$ cat config.mk
export PLATFORM = asap7
export DESIGN_NAME = stack_param
export DESIGN_NICKNAME = d
export VERILOG_FILES = /design/src/rtl/stack_pkg.sv /design/src/rtl/stack_ptr.sv /design/src/rtl/stack_param.sv
export SDC_FILE = /design/constraint.sdc
export NUM_CORES = 1
export LEC_CHECK = 0
export BUFFER_PORTS_ARGS = -buffer_cell BUFx2_ASAP7_75t_R
export CORE_MARGIN = 1
export CORE_UTILIZATION = 25
export CORNER = BC
export CTS_CLUSTER_DIAMETER = 30
export DETAILED_ROUTE_END_ITERATION = 8
export PLACE_DENSITY = 0.45
export SLEW_MARGIN = 10
export SYNTH_ARGS = -nofsm -noshare
export SYNTH_HDL_FRONTEND = slang
export SYNTH_SLANG_ARGS = --single-unit
$ cat constraint.sdc
# times in ps, capacitances in fF
create_clock -name CLK -period 300 [get_ports CLK]
set_input_delay 30 -clock CLK [delete_from_list [all_inputs] [get_ports CLK]]
set_output_delay 30 -clock CLK [all_outputs]
set_load 1 [all_outputs]
$ cat src/rtl/stack_pkg.sv
// Shared definitions for the parametrised LIFO stack: command encoding and
// modulo-DEPTH pointer helpers.
package stack_pkg;

    localparam int unsigned CMD_W = 2;

    typedef enum logic [CMD_W-1:0] {
        CMD_NOP  = 2'b00,
        CMD_PUSH = 2'b01,
        CMD_POP  = 2'b10,
        CMD_GET  = 2'b11
    } cmd_e;

    // Next slot above top, wrapping DEPTH-1 -> 0.
    function automatic int unsigned ptr_inc(input int unsigned top, input int unsigned depth);
        return (top == depth - 1) ? 0 : top + 1;
    endfunction

    // Slot below top, wrapping 0 -> DEPTH-1.
    function automatic int unsigned ptr_dec(input int unsigned top, input int unsigned depth);
        return (top == 0) ? depth - 1 : top - 1;
    endfunction

    // Slot n entries below top; n < depth, so one conditional add replaces the modulo.
    function automatic int unsigned ptr_sub(input int unsigned top, input int unsigned n,
                                            input int unsigned depth);
        return (top >= n) ? top - n : top + depth - n;
    endfunction

endpackage

$ cat src/rtl/stack_ptr.sv
// Top-of-stack pointer and occupancy counter with registered flags.
// inc while full advances the pointer but saturates the count (wrap mode).
module stack_ptr
    import stack_pkg::*;
#(
    parameter int unsigned DEPTH = 5,
    localparam int unsigned IW = $clog2(DEPTH),
    localparam int unsigned CW = $clog2(DEPTH + 1)
) (
    input  logic          clk,
    input  logic          reset,
    input  logic          inc,
    input  logic          dec,
    output logic [IW-1:0] top,
    output logic [CW-1:0] count,
    output logic          full,
    output logic          empty
);

    logic [IW-1:0] top_nxt;
    logic [CW-1:0] count_nxt;

    // Next pointer and count from the inc/dec/hold control.
    always_comb begin
        top_nxt   = top;
        count_nxt = count;
        if (inc) begin
            top_nxt = IW'(ptr_inc(32'(top), DEPTH));
            if (count != CW'(DEPTH)) begin
                count_nxt = count + CW'(1);
            end
        end else if (dec) begin
            top_nxt   = IW'(ptr_dec(32'(top), DEPTH));
            count_nxt = count - CW'(1);
        end
    end

    // Pointer, count and flag registers; first push after reset lands in slot 0.
    always_ff @(posedge clk) begin
        if (reset) begin
            top   <= IW'(DEPTH - 1);
            count <= '0;
            full  <= 1'b0;
            empty <= 1'b1;
        end else begin
            top   <= top_nxt;
            count <= count_nxt;
            full  <= (count_nxt == CW'(DEPTH));
            empty <= (count_nxt == '0);
        end
    end

endmodule

$ cat src/rtl/stack_param.sv
// Parametrised command-driven LIFO stack with registered read data, valid and
// error strobes, occupancy flags and selectable overflow policy.
module stack_param
    import stack_pkg::*;
#(
    parameter int unsigned WIDTH = 4,
    parameter int unsigned DEPTH = 5,
    parameter bit          WRAP  = 1'b1,
    localparam int unsigned IW = $clog2(DEPTH),
    localparam int unsigned CW = $clog2(DEPTH + 1)
) (
    input  logic             CLK,
    input  logic             RESET,
    input  logic [1:0]       COMMAND,
    input  logic [IW-1:0]    INDEX,
    input  logic [WIDTH-1:0] DATA_IN,
    output logic [WIDTH-1:0] DATA_OUT,
    output logic             VALID_OUT,
    output logic             ERROR,
    output logic [CW-1:0]    COUNT,
    output logic             EMPTY,
    output logic             FULL
);

    logic [WIDTH-1:0] mem [DEPTH];
    logic [IW-1:0]    top;
    logic [IW-1:0]    push_addr;
    logic [IW-1:0]    rd_addr;
    logic             do_push;
    logic             do_pop;
    logic             do_read;
    logic             reject;

    stack_ptr #(
        .DEPTH (DEPTH)
    ) u_ptr (
        .clk   (CLK),
        .reset (RESET),
        .inc   (do_push),
        .dec   (do_pop),
        .top   (top),
        .count (COUNT),
        .full  (FULL),
        .empty (EMPTY)
    );

    assign push_addr = IW'(ptr_inc(32'(top), DEPTH));

    // Command decode: qualify each command against occupancy and select read slot.
    always_comb begin
        do_push = 1'b0;
        do_pop  = 1'b0;
        do_read = 1'b0;
        reject  = 1'b0;
        rd_addr = top;
        case (cmd_e'(COMMAND))
            CMD_PUSH: begin
                if (!FULL || WRAP) do_push = 1'b1;
                else               reject  = 1'b1;
            end
            CMD_POP: begin
                if (!EMPTY) begin
                    do_pop  = 1'b1;
                    do_read = 1'b1;
                end else begin
                    reject = 1'b1;
                end
            end
            CMD_GET: begin
                if (CW'(INDEX) < COUNT) begin
                    do_read = 1'b1;
                    rd_addr = IW'(ptr_sub(32'(top), 32'(INDEX), DEPTH));
                end else begin
                    reject = 1'b1;
                end
            end
            default: ;
        endcase
    end

    // Storage writes and registered read data / strobes.
    always_ff @(posedge CLK) begin
        if (RESET) begin
            for (int i = 0; i < int'(DEPTH); i++) begin
                mem[i] <= '0;
            end
            DATA_OUT  <= '0;
            VALID_OUT <= 1'b0;
            ERROR     <= 1'b0;
        end else begin
            if (do_push) mem[push_addr] <= DATA_IN;
            if (do_read) DATA_OUT <= mem[rd_addr];
            VALID_OUT <= do_read;
            ERROR     <= reject;
        end
    end

endmodule

# ---- Word level (Yosys, flattened, before mapping)
# Memory sizes are Yosys's and may differ from the RTL's. A register that Yosys moved wholly into a read port is not among the register bits.
# Index checks and enable logic that the tools add are counted.
dict set report word_totals {
  regBits 10
  ramBits 20
  input_bits 11
  output_inout_bits 11
  memories 1
}
dict set report op_classes {
  add_sub_neg 7
  n_lt_le_gt_ge 2
  eq_ne 6
  mux 26
  n_reduce_logical 4
}
# name depth width rd rd_ports_with_merged_regs wr line_no
set mem_list {}
lappend mem_list {mem 5 4 1 1 5 stack_param.sv:25} ;# logic [WIDTH-1:0] mem [DEPTH];
# op count
set op_table {}
lappend op_table {{$mux W3} 11}
lappend op_table {{$mux W1} 12}
lappend op_table {{$add A3 B1 Y3 const B} 2}
lappend op_table {{$eq A3 B3 Y1 const B} 2}
lappend op_table {{$logic_not A3 Y1} 2}
lappend op_table {{$sub A3 B1 Y3 const B} 2}
lappend op_table {{$sub A3 B3 Y3} 2}
lappend op_table {{$eq A2 B2 Y1 const B} 2}
lappend op_table {{$mux W4} 1}
lappend op_table {{$pmux W1 S2} 2}
lappend op_table {{$reduce_or A4 Y1} 1}
lappend op_table {{$add A3 B3 Y3 const B} 1}
lappend op_table {{$ge A3 B3 Y1} 1}
lappend op_table {{$lt A3 B3 Y1} 1}
lappend op_table {{$ne A3 B3 Y1 const B} 1}
lappend op_table {{$eq A2 B1 Y1 const B} 1}
lappend op_table {{$reduce_bool A2 Y1} 1}

# ---- Logic depth before layout (Yosys ltp)
# Gate-level depths: netlist (run 1).
dict set report depth {
  word_depth 7
  depth_mapped 10
  depth_no_buf 9
}

# ---- Hierarchy
# From an unflattened synthesis (run 1), not the netlist that was laid out.
dict set report unflattened {
  hier_cells 333
  hier_area_um2 40.970
}
# module n_inst cells_each area_each_um2
set modules_own_cells {}
lappend modules_own_cells {stack_param 1 273 33.578}
lappend modules_own_cells {stack_ptr 1 60 7.392}

# ---- Worst setup path before layout (run 1)
# No wires, ideal clock.
dict set report synth_path {
  path_kind {reg-to-reg}
  start {register u_ptr.count[1]}
  end {register DATA_OUT[0], read port of mem}
  t_arrival_ps 259.9
  required_time_ps 284.6
  setup_slack_ps 24.8
  stages_incl_launch_ff 10
  n_path_buf 2
  synth_period_minus_slack_ps 275.2
  path_cell_list {DFFHQNx1 OA211x2 OR5x1 BUFx6f OR4x2 AND3x4 BUFx6f AOI211x1 OA211x2 AO221x1}
}
dict set report synth_via {
  elab_chain_len 3
  elab_cells_between_ends 5
  cone_classes {order compare: 1; mux: 4}
}
# item line_no
set synth_rtl {}
lappend synth_rtl {{start, declared} stack_ptr.sv:15} ;# output logic [CW-1:0] count,
lappend synth_rtl {{start signal, assigned} stack_ptr.sv:47} ;# count <= count_nxt;
lappend synth_rtl {{$lt A3 B3 Y1 *} stack_param.sv:70} ;# if (CW'(INDEX) < COUNT) begin
lappend synth_rtl {{$mux W1 or $mux W3 (tied branches)} stack_param.sv:70}
lappend synth_rtl {{$pmux W1 S2 or $mux W3 (tied branches)} stack_param.sv:56} ;# case (cmd_e'(COMMAND))
lappend synth_rtl {{end, declared} stack_param.sv:17} ;# output logic [WIDTH-1:0] DATA_OUT,
# Every way passes the cells marked *; elsewhere a longest branch is shown, timed or not.
# A chain may end at the register's enable or synchronous reset.

# ---- Final worst setup path (run 1)
dict set report layout_path {
  start {register u_ptr.count[1]}
  end {register DATA_OUT[2], read port of mem}
}
# Same word-level chain as after synthesis.

==> impl_results.md, run 1 <==
* Final setup vio count at 0
* Synthesized flop and latch total at 42
* Total power at 624 uW
* First-pass GRT wire length at 1210 microns
* Htree depth at 2
* Ant diodes at 0
* Synth area leader: DFFHQNx1
* Syn Area/Cell at 0.124 sq um
* Initial drt markers at 46
* Max_cap viols at 0
* RD Place Congestion at 0.537
* Post-synth top flop: DFFHQNx1
* Yosys Warn Count at 2
* Core area at 137 sq um
* Rows at 43
* Cell with the most instances after synthesis: DFFHQNx1
* Startpoint class of the critical path: flip-flop
* Hold path depth at 2
* CTS sink count at 42
* Vias in the first global route at 2284
* Gr usage total at 0.0494
* Crit path DAT at 318 ps
* Top Family by Delay on Critical Path: simple AND/OR/NAND/NOR gates
* Post-synthesis sequential area ratio at 0.348
* Die H at 13.9 microns
* Die W at 13.9 microns
* Crit path capture type: flip-flop
* Synthesized net count at 297
* Final hold vios at 0
* RSZ-0062 raised after global routing: no
* Mapped Cells at 285
* Port-buffer cells at 21
* Routed wire length per instance at 1.93 microns
* CP max-delay cell: OR5x1
* R2R setup slack at 25 ps
* Crit-path max FO at 14
* P_leak at 0.0246 uW
* CTS Buf Count at 5
* Mapped cell area at 35.2 sq um
* Pins Over Slew Limit at 0
* R2R depth at 7
* Fraction of layout cells with a size suffix above 1 at 0.297
* Run status: finished, final reports clean
* Pwr/cell area at 15800 mW/mm^2
* WP buf/inv at 0
* Clock buffer depth at 2
* Worst r2r src: u_ptr.count[1]
* Drt drc at 0
* M4 wire len at 36 microns
* Top cells by count, synth: 42 x DFFHQNx1, 36 x INVx1, 25 x NAND2x1
* Worst Tran Pin Value at 73.4 ps
* Setup Buffers After CTS at 0
* Worst-path clk slew at 21 ps
* CTS tree: built
* Clk root buf: BUFx4
* Slew HR at 0.771
* Largest net degree at the start of global routing at 27
* Io pins at 22
* Worst path max stage delay at 54 ps
* Crit path top cell by count: OA211x2
* Vias/cell at 6.49
* Wl on M2 at 343 microns
* Top-area cell type share of the netlist area at 0.348
* Minimum clock period at 275 ps
* Synth-to-Final Area Change at 12.3%
* Critical-path cell list: OA211x2 -> OR5x1 -> OR4x2 -> AND3x4 -> AND3x1 -> OA211x2 -> AO221x1
* Setup TNS at 0 ps
* Final Cycle Share at 0.917
* First-pass iteration count of the detailed router at 4
* Ys async rst share at 0
* Area contributors post-synth: DFFHQNx1 35%, OA21x2 6.7%, NAND2x1 6.2%, AO21x1 5.0%, INVx1 4.5%
* WP data required at 343 ps
* Crit Path Class: flip-flop to flip-flop
* Latest clock arrival within the worst-skew pair at 44 ps
* Finished Cell Area at 39.6 sq um
* Worst flop-to-flop path endpoint: DATA_OUT[2]
* Post-cts sizing count at 0
* Grt ovf at 0
* M3 wire length at 350 microns
* Hold_buf cts at 1
* Antenna Nets Post-Route at 0
* Hold_sp: DATA_IN[3]
* Unique masters post-synth at 31
* Final nets at 317
* Full die area at 192 sq um
* Routed WL at 756 microns
* Initial core utilization at 0.257
* Maximum VDD drop at 3590 uV
* WHS Endpoint: mem[2][3]
* Hold WC Path Type: input pin to flip-flop
* Setup Skew at 2.75 ps
* FMAX at 3640 MHz
* Via count at 2546
* Placed cell area at 38.6 sq um
* DP HPWL at 561 microns
[cell usage in the layout (no fill, tap or decap), types with 5 or more instances in the layout]
cell	count
INVx1	36
OA211x2	9
AO221x1	6
OAI21x1	11
BUFx4	5
AND4x1	5
OR3x1	17
AO32x1	6
AND2x2	10
DFFHQNx1	42
NAND2x1	25
AND3x1	17
AO21x1	20
AOI21x1	11
BUFx2	22
BUFx3	7
OA21x2	23
[logic make-up (layout without fill, tap and decap cells)]
group / after synthesis / after routing / share of synthesized area
and+or+nand+nor: 92 / 92 / 0.245
AOI/OAI and AO/OA: 91 / 91 / 0.288
buffers and inverters: 52 / 73 / 0.0819
DFF: 42 / 42 / 0.348
xor gates and xnor gates: 7 / 7 / 0.0319
adders and majority gates: 1 / 1 / 0.00579
[how the worst max path moves through the flow]
stage	from	to	slack, ps	cells past startpoint
floorplan	u_ptr.count[1]	DATA_OUT[0]	25	9
global placement	INDEX[1]	DATA_OUT[2]	21	8
detailed placement	INDEX[1]	DATA_OUT[0]	17	8
CTS	u_ptr.count[1]	DATA_OUT[0]	27	7
global route	u_ptr.count[1]	DATA_OUT[0]	18	7
finish	u_ptr.count[1]	DATA_OUT[2]	25	7
[sequential cells by signal (all words and copies together), names as in the netlist]
signal,flops
DATA_OUT,4
ERROR,1
VALID_OUT,1
mem,28
u_ptr.count,3
u_ptr.empty,1
u_ptr.full,1
u_ptr.top,3
[metal layers]
| metal | GRT usage | vias up | part of all wire |
|---|---|---|---|
| M2 | 0.123 | 1382 | 0.45 |
| M3 | 0.0911 | 101 | 0.46 |
| M6 | 0 | 0 | 0 |
| M1 | - | 1039 | - |
| M7 | 0 | - | 0 |
| M5 | 0.0182 | 0 | 0.033 |
| M4 | 0.0101 | 24 | 0.048 |
[through the flow]
| stage | hold slack, ps | setup WS [ps] | cells | util |
|---|---|---|---|---|
| after detailed placement | 44.3 | 17.4 | 383 | 0.281 |
| after global placement | 44.0 | 21.3 | 383 | 0.281 |
| after CTS | 5.26 | 27.3 | 392 | 0.288 |
| after global routing | 5.32 | 17.8 | 392 | 0.288 |
| final | 5.80 | 24.9 | 392 | 0.288 |
| after floorplan | 29.5 | 24.8 | 285 | - |
[area by class of cell]
cell class | instances | area [sq um]
fillers | 635 | 97.7
multi-input cells | 191 | 20.1
flip-flops and latches | 42 | 12.2
well taps | 86 | 2.51
repair buffers | 29 | 2.22
inverters | 36 | 1.57
clock buffers | 6 | 0.744
clock inverters | 2 | 0.190
[where the power goes]
part	switching, uW	internal [uW]	total, uW
logic	93.8	98.2	192
registers	24.9	257	282
clock network	82.0	67.6	150
total	201	423	624
[worst reg2reg max path, stage by stage, from the launching register on]
cell and delay (ps):
DFFHQNx1 44, OA211x2 33, OR5x1 55, OR4x2 45, AND3x4 34, AND3x1 20
OA211x2 21, AO221x1 22
Power figures use the tool's default switching activity.
==> run 2: changes to the inputs <==
CORE_UTILIZATION = 55   (was 25)
PLACE_DENSITY = 0.79   (was 0.45)
SYNTH_HIERARCHICAL = 1   (was not set)
SYNTH_MINIMUM_KEEP_SIZE = 0   (was not set)
==> run 2 against run 1 <==
  * Cell area increased by 10%
  * Clock skew up 0.75 ps
  * Final cell count grew 5.1%
==> impl_results.md, run 2 <==
* Via count at 3174 (+25%)
* Htree depth at 2 (unchanged)
* Seq pwr share at 0.450 (-0.002)
* WP data required at 333 ps (-10 ps)
* Wl on M2 at 305 microns (-11%)
* Hold_ws at 9.41 ps (+3.61 ps)
* Dpl cells at 403 (+5.2%)
* FMAX at 3480 MHz (-4.2%)
* RD Place Congestion at 0.585 (+8.9%)
* Worst-path clk slew at 31 ps (+10 ps)
* Vias in the first global route at 2744 (+20%)
* Grt ovf at 0 (unchanged)
* Yosys Warn Count at 34 (+32)
* P_leak at 0.0281 uW (+14%)
* Crit Path Class: flip-flop to flip-flop
* Fraction of layout cells with a size suffix above 1 at 0.354 (+0.0569)
* Gr usage total at 0.0873 (+0.0380)
* Vias/cell at 7.70 (+19%)
* Worst path max stage delay at 48 ps (-7 ps)
* Setup WS pre-CTS at 16.1 ps (-1.33 ps)
* Area contributors post-synth: DFFHQNx1 30%, OA21x2 10%, OAI21x1 6.0%, AO21x1 4.9%, INVx1 4.7%
* M4 wire len at 82 microns (+130%)
* Mapped Cells at 333 (+17%)
* Full die area at 113 sq um (-41%)
* Maximum VDD drop at 4000 uV (+11%)
* Rows at 31 (-28%)
* Setup Buffers After CTS at 0 (unchanged)
* Routed wire length per instance at 1.88 microns (-2.5%)
* Die H at 10.6 microns (-23%)
* Critical-path cell list: INVx1 -> INVx2 -> NAND2x1 -> FAx1 -> INVx1 -> AO221x1 -> BUFx3 -> AO21x1 -> AO221x1 -> AO32x1
* Top-area cell type share of the netlist area at 0.299 (-0.0486)
* Initial core utilization at 0.570 (+0.313)
* Final nets at 361 (+14%)
* Max Used Layer: M5
* Crit path capture type: flip-flop
* Cell with the most instances after synthesis: INVx1
* Clk root buf: BUFx2
* Synthesized flop and latch total at 42 (unchanged)
* Pwr/cell area at 13700 mW/mm^2 (-13%)
* Post-synth top flop: DFFHQNx1
* Top Family by Delay on Critical Path: buffers and inverters
* Post-synthesis sequential area ratio at 0.299 (-0.0486)
* Synth-to-Final Area Change at 6.65%
* RSZ-0062 raised after global routing: no
* Net Sw Power at 195 uW (-3.1%)
* Finished Layout Cells at 412 (+5.1%)
* First-pass iteration count of the detailed router at 4 (unchanged)
* Syn Area/Cell at 0.123 sq um (-0.50%)
* Combinational power share at 0.360 (+0.052)
* Drt drc at 0 (unchanged)
* Setup Skew at 3.50 ps (+0.750 ps)
* Synthesized net count at 345 (+16%)
* First-pass GRT wire length at 1300 microns (+7.5%)
* Sw Share at 0.326 (+0.00393)
* Clock power frac at 0.190 (-0.050)
* Setup TNS at 0 ps (unchanged)
* Ant diodes at 0 (unchanged)
* Unique masters post-synth at 40 (+29%)
* Internal power at 403 uW (-4.8%)
* Latest clock arrival within the worst-skew pair at 41 ps (-3 ps)
* Worst Tran Pin Value at 86.8 ps (+13.4 ps)
* Port-buffer cells at 21 (unchanged)
* CTS Buf Count at 5 (unchanged)
* Synth area leader: DFFHQNx1
* CTS sink count at 42 (unchanged)
* Mapped cell area at 41.0 sq um (+16%)
* Run status: finished, final reports clean
* Final hold vios at 0 (unchanged)
* Routed WL at 775 microns (+2.5%)
* Final setup vio count at 0 (unchanged)
* Largest reg by FF count: mem
* Regs by FF count: mem (28), DATA_OUT (4)
* CTS tree: built
* Pins Over Slew Limit at 0 (unchanged)
* Minimum clock period at 287 ps (+12.0 ps)
* Max_cap viols at 0 (unchanged)
* Startpoint class of the critical path: flip-flop
* DP HPWL at 592 microns (+5.5%)
* Io pins at 22 (unchanged)
* Clock buffer depth at 2 (unchanged)
* WP buf/inv at 4 (+4)
* Slew HR at 0.729 (-0.0418)
* Antenna Nets Post-Route at 0 (unchanged)
* Hold WC Path Type: input pin to flip-flop
* CP max-delay cell: DFFHQNx1
* Largest net degree at the start of global routing at 27 (unchanged)
* Most common cell after layout, fill and taps aside: INVx1
* Crit-path max FO at 18 (+4)
* Max reg flops at 28 (unchanged)
* Final worst slack at 12.9 ps (-12.0 ps)
* Final Cycle Share at 0.957 (+0.0401)
* Ys async rst share at 0 (unchanged)
* Crit path DAT at 320 ps (+2 ps)
* Die W at 10.6 microns (-23%)
* Commonest non-fill, non-tap cells in the layout: 44 x INVx1, 42 x DFFHQNx1, 42 x OA21x2, 28 x BUFx2, 23 x AO21x1
* Initial drt markers at 123 (+170%)
* Core area at 71.9 sq um (-48%)
* M3 wire length at 370 microns (+5.7%)
* Top cells by count, synth: 44 x INVx1, 42 x DFFHQNx1, 42 x OA21x2
-- run 2: changes by cell type in the layout (fill, tap and decap cells not counted), sizes merged, moves of 8 or more --
cell	before	now
OA21	23	42
INV	38	50
OAI21	11	21
AOI21	11	2
AOI22	0	9
AND3	18	10
-- run 2: worst register-to-register path, stage delays in order (launching register included) --
cell,delay (ps)
DFFHQNx1,48
INVx1,29
INVx2,24
NAND2x1,21
FAx1,32
INVx1,13
AO221x1,26
BUFx3,28
AO21x1,20
AO221x1,21
AO32x1,18
-- run 2: path summary, 6_finish.rpt --
| kind | startpoint | endpoint | slack [ps] | cells past startpoint |
|---|---|---|---|---|
| hold reg to reg | DATA_OUT[0] | DATA_OUT[0] | 44 | 2 |
| hold / removal | DATA_IN[2] | mem[7][2] | 9 | 2 |
| setup reg to reg | u_ptr/top[0] | DATA_OUT[1] | 13 | 10 |
| setup / recovery | u_ptr/top[0] | DATA_OUT[1] | 13 | 10 |
-- run 2: stage by stage --
step | instance area, sq um | util | total power (uW)
2_1_floorplan | 41.0 | - | 466
3_3_place_gp | 43.0 | 0.598 | 489
3_5_place_dp | 43.0 | 0.598 | 491
4_1_cts | 43.7 | 0.608 | 597
5_1_grt | 43.7 | 0.608 | 615
6_report | 43.7 | 0.608 | 597
-- run 2: final cells by class --
type,instances,area (sq um)
Sequential cell,42,12.2
Clock buffer,7,0.554
Tap cell,62,1.81
Timing Repair Buffer,35,2.80
Inverter,49,2.27
Fill cell,408,28.2
Multi-Input combinational cell,216,23.9
Clock inverter,1,0.117
-- run 2: power by group through the flow --
stage	Clock (uW)	Sequential, uW	Combinational (uW)
floorplan	0	275	191
global placement	0	277	212
detailed placement	0	277	213
CTS	114	269	214
global route	121	270	224
finish	113	269	215
-- run 2: routing by layer --
metal,vias up,track usage
M1,1227,-
M5,0,0.0170
M2,1715,0.221
M7,-,0
M3,205,0.165
M4,27,0.0207
M6,0,0
-- run 2: repair_timing --
action / in CTS / in global routing
resized for setup: 0 / 0
hold buffers: 1 / 0
endpoints found under the hold margin: 1 / 0
-- run 2: logic make-up after synthesis --
logic type,after synthesis,synth area share
flops,42,0.299
compound gates,142,0.404
simple gates,67,0.151
fa+ha+maj,1,0.00498
buf+inv,75,0.118
xor+xnor,6,0.0235
==> run 3: changes to the inputs <==
CORE_ASPECT_RATIO = 2   (was not set)
==> run 3 against run 2 <==
  * Largest cell class unchanged
  * Sequential share of layout area is 0.86 points lower
  * Clock power grew 36%
  * First-iteration DRC count decreased by 9.8%
  * Highest routed layer unchanged
==> impl_results.md, run 3 (same netlist as run 2, synthesis figures left out) <==
* Critical-path cell list: INVx6 -> INVx1 -> OA211x2 -> OA211x2 -> OR4x1 -> BUFx6f -> AND4x1 -> AO221x1 -> AO32x1
* R2R setup slack at 17 ps (+4 ps)
* DP HPWL at 675 microns (+14%)
* Final setup vio count at 0 (unchanged)
* CP max-delay cell: DFFHQNx1
* Number of fill cells at 391 (-4.2%)
* Full die area at 115 sq um (+1.8%)
* Die H at 14.2 microns (+34%)
* Top Family by Delay on Critical Path: compound AO/OA/AOI/OAI gates
* Initial core utilization at 0.570 (about the same)
* Maximum VDD drop at 3980 uV (-0.52%)
* Worst Tran Pin Value at 85.3 ps (-1.48 ps)
* Regs by FF count: mem (28), DATA_OUT (4)
* Drt drc at 0 (unchanged)
* Latest clock arrival within the worst-skew pair at 42 ps (+2 ps)
* Setup Buffers After CTS at 0 (unchanged)
* Clk root buf: BUFx4
* Crit path DAT at 325 ps (+4 ps)
* Setup Skew at 1.83 ps (-1.67 ps)
* Worst-path clk slew at 18 ps (-13 ps)
* Final hold vios at 0 (unchanged)
* Total power at 644 uW (+7.8%)
* Pins Over Slew Limit at 0 (unchanged)
* Final nets at 364 (+0.83%)
* Multi-input gate area at 23.9 sq um (unchanged)
* Grt ovf at 0 (unchanged)
* Hold_buf cts at 1 (unchanged)
* Worst path max stage delay at 51 ps (+3 ps)
* Hold_ws at 10.7 ps (+1.32 ps)
* Vias in the first global route at 2936 (+7.0%)
* CTS tree: built
* Gr usage total at 0.0927 (+0.00531)
* Routed WL at 854 microns (+10%)
* Post-cts sizing count at 0 (unchanged)
* Via count at 3108 (-2.1%)
* FMAX at 3530 MHz (+1.5%)
* Largest net degree at the start of global routing at 23 (-15%)
* Utilization after layout at 0.627 (+0.0194)
* Run status: finished, final reports clean
* Crit-path max FO at 13 (-5)
* RSZ-0062 raised after global routing: no
* Setup TNS at 0 ps (unchanged)
* Ant diodes at 0 (unchanged)
* Vias/cell at 7.06 (-8.3%)
* Pwr/cell area at 14300 mW/mm^2 (+4.4%)
* WP buf/inv at 3 (-1)
* WP data required at 342 ps (+9 ps)
* Max reg flops at 28 (unchanged)
* CTS sink count at 42 (unchanged)
* FF/Latch Area at 12.2 sq um (unchanged)
* Crit path capture type: flip-flop
* Htree depth at 2 (unchanged)
* Minimum clock period at 283 ps (-4.21 ps)
* Most common cell after layout, fill and taps aside: INVx1
* Port-buffer cells at 21 (unchanged)
* Final Cycle Share at 0.943 (-0.0140)
* First-pass GRT wire length at 1330 microns (+2.5%)
* Routed wire length per instance at 1.94 microns (+3.2%)
* Core area at 71.9 sq um (about the same)
* Die W at 8.10 microns (-24%)
* Initial drt markers at 111 (-9.8%)
* Antenna Nets Post-Route at 0 (unchanged)
* P_leak at 0.0289 uW (+2.8%)
* Largest reg by FF count: mem
* Hold WC Path Type: input pin to flip-flop
* Fraction of layout cells with a size suffix above 1 at 0.358 (+0.00367)
* Max_cap viols at 0 (unchanged)
* Synth-to-Final Area Change at 10.0%
* Clock buffer depth at 2 (unchanged)
* RD Place Congestion at 0.554 (-5.3%)
* Io pins at 22 (unchanged)
* Crit path top cell by count: OA211x2
* Crit Path Class: flip-flop to flip-flop
* Rows at 44 (+42%)
* First-pass iteration count of the detailed router at 4 (unchanged)
* CTS Buf Count at 5 (unchanged)
* Commonest non-fill, non-tap cells in the layout: 44 x INVx1, 42 x DFFHQNx1, 42 x OA21x2, 23 x AO21x1, 22 x BUFx2
* Slew HR at 0.734 (+0.00463)
* Startpoint class of the critical path: flip-flop
-- run 3: changes by cell type in the layout (fill, tap and decap cells not counted) --
cell	previous run	this run
BUFx12	0	2
BUFx3	12	14
INVx6	2	1
BUFx4f	1	0
BUFx2	28	22
BUFx4	0	5
BUFx6f	1	2
-- run 3: where the power goes --
group          internal (uW)  total, uW  switching [uW]
clock                   84.9        154            69.1
sequential               255        270            14.6
combinational            112        220             108
-- run 3: per-stage QoR --
| step | cell area [sq um] | setup slack (ps) | cells |
|---|---|---|---|
| finish | 45.1 | 17.1 | 440 |
| detailed placement | 44.0 | 16.5 | 432 |
| floorplan | 41.0 | 16.3 | 333 |
| CTS | 45.1 | 20.2 | 440 |
| global route | 45.1 | 12.7 | 440 |
| global placement | 44.0 | 20.6 | 432 |
-- run 3: worst paths after layout --
path,depth (start not counted),endpoint,from
setup reg to reg,9,DATA_OUT[0],u_ptr/top[1]
hold / removal,2,mem[7][2],DATA_IN[2]
hold reg to reg,2,DATA_OUT[1],DATA_OUT[1]
setup / recovery,9,DATA_OUT[0],u_ptr/top[1]
-- run 3: cell type report --
class,instances,area share
tap,88,0.0569
timing repair buffer,38,0.0692
multi-input combinational,216,0.530
inverter,49,0.0505
sequential,42,0.272
clock buffer,7,0.0217
-- run 3: worst reg2reg max path, stage delays in order, from the launching register on --
cell	delay (ps)
DFFHQNx1	51
INVx6	16
INVx1	22
OA211x2	35
OA211x2	23
OR4x1	46
BUFx6f	26
AND4x1	18
AO221x1	23
AO32x1	22
-- run 3: metal layers --
layer / routed length (microns) / global-route usage / vias to the layer above
M1: - / - / 1232
M2: 241 / 0.136 / 1677
M3: 526 / 0.249 / 167
M4: 47 / 0.0150 / 32
M5: 38 / 0.0388 / 0
M6: 0 / 0 / 0
M7: 0 / 0 / -
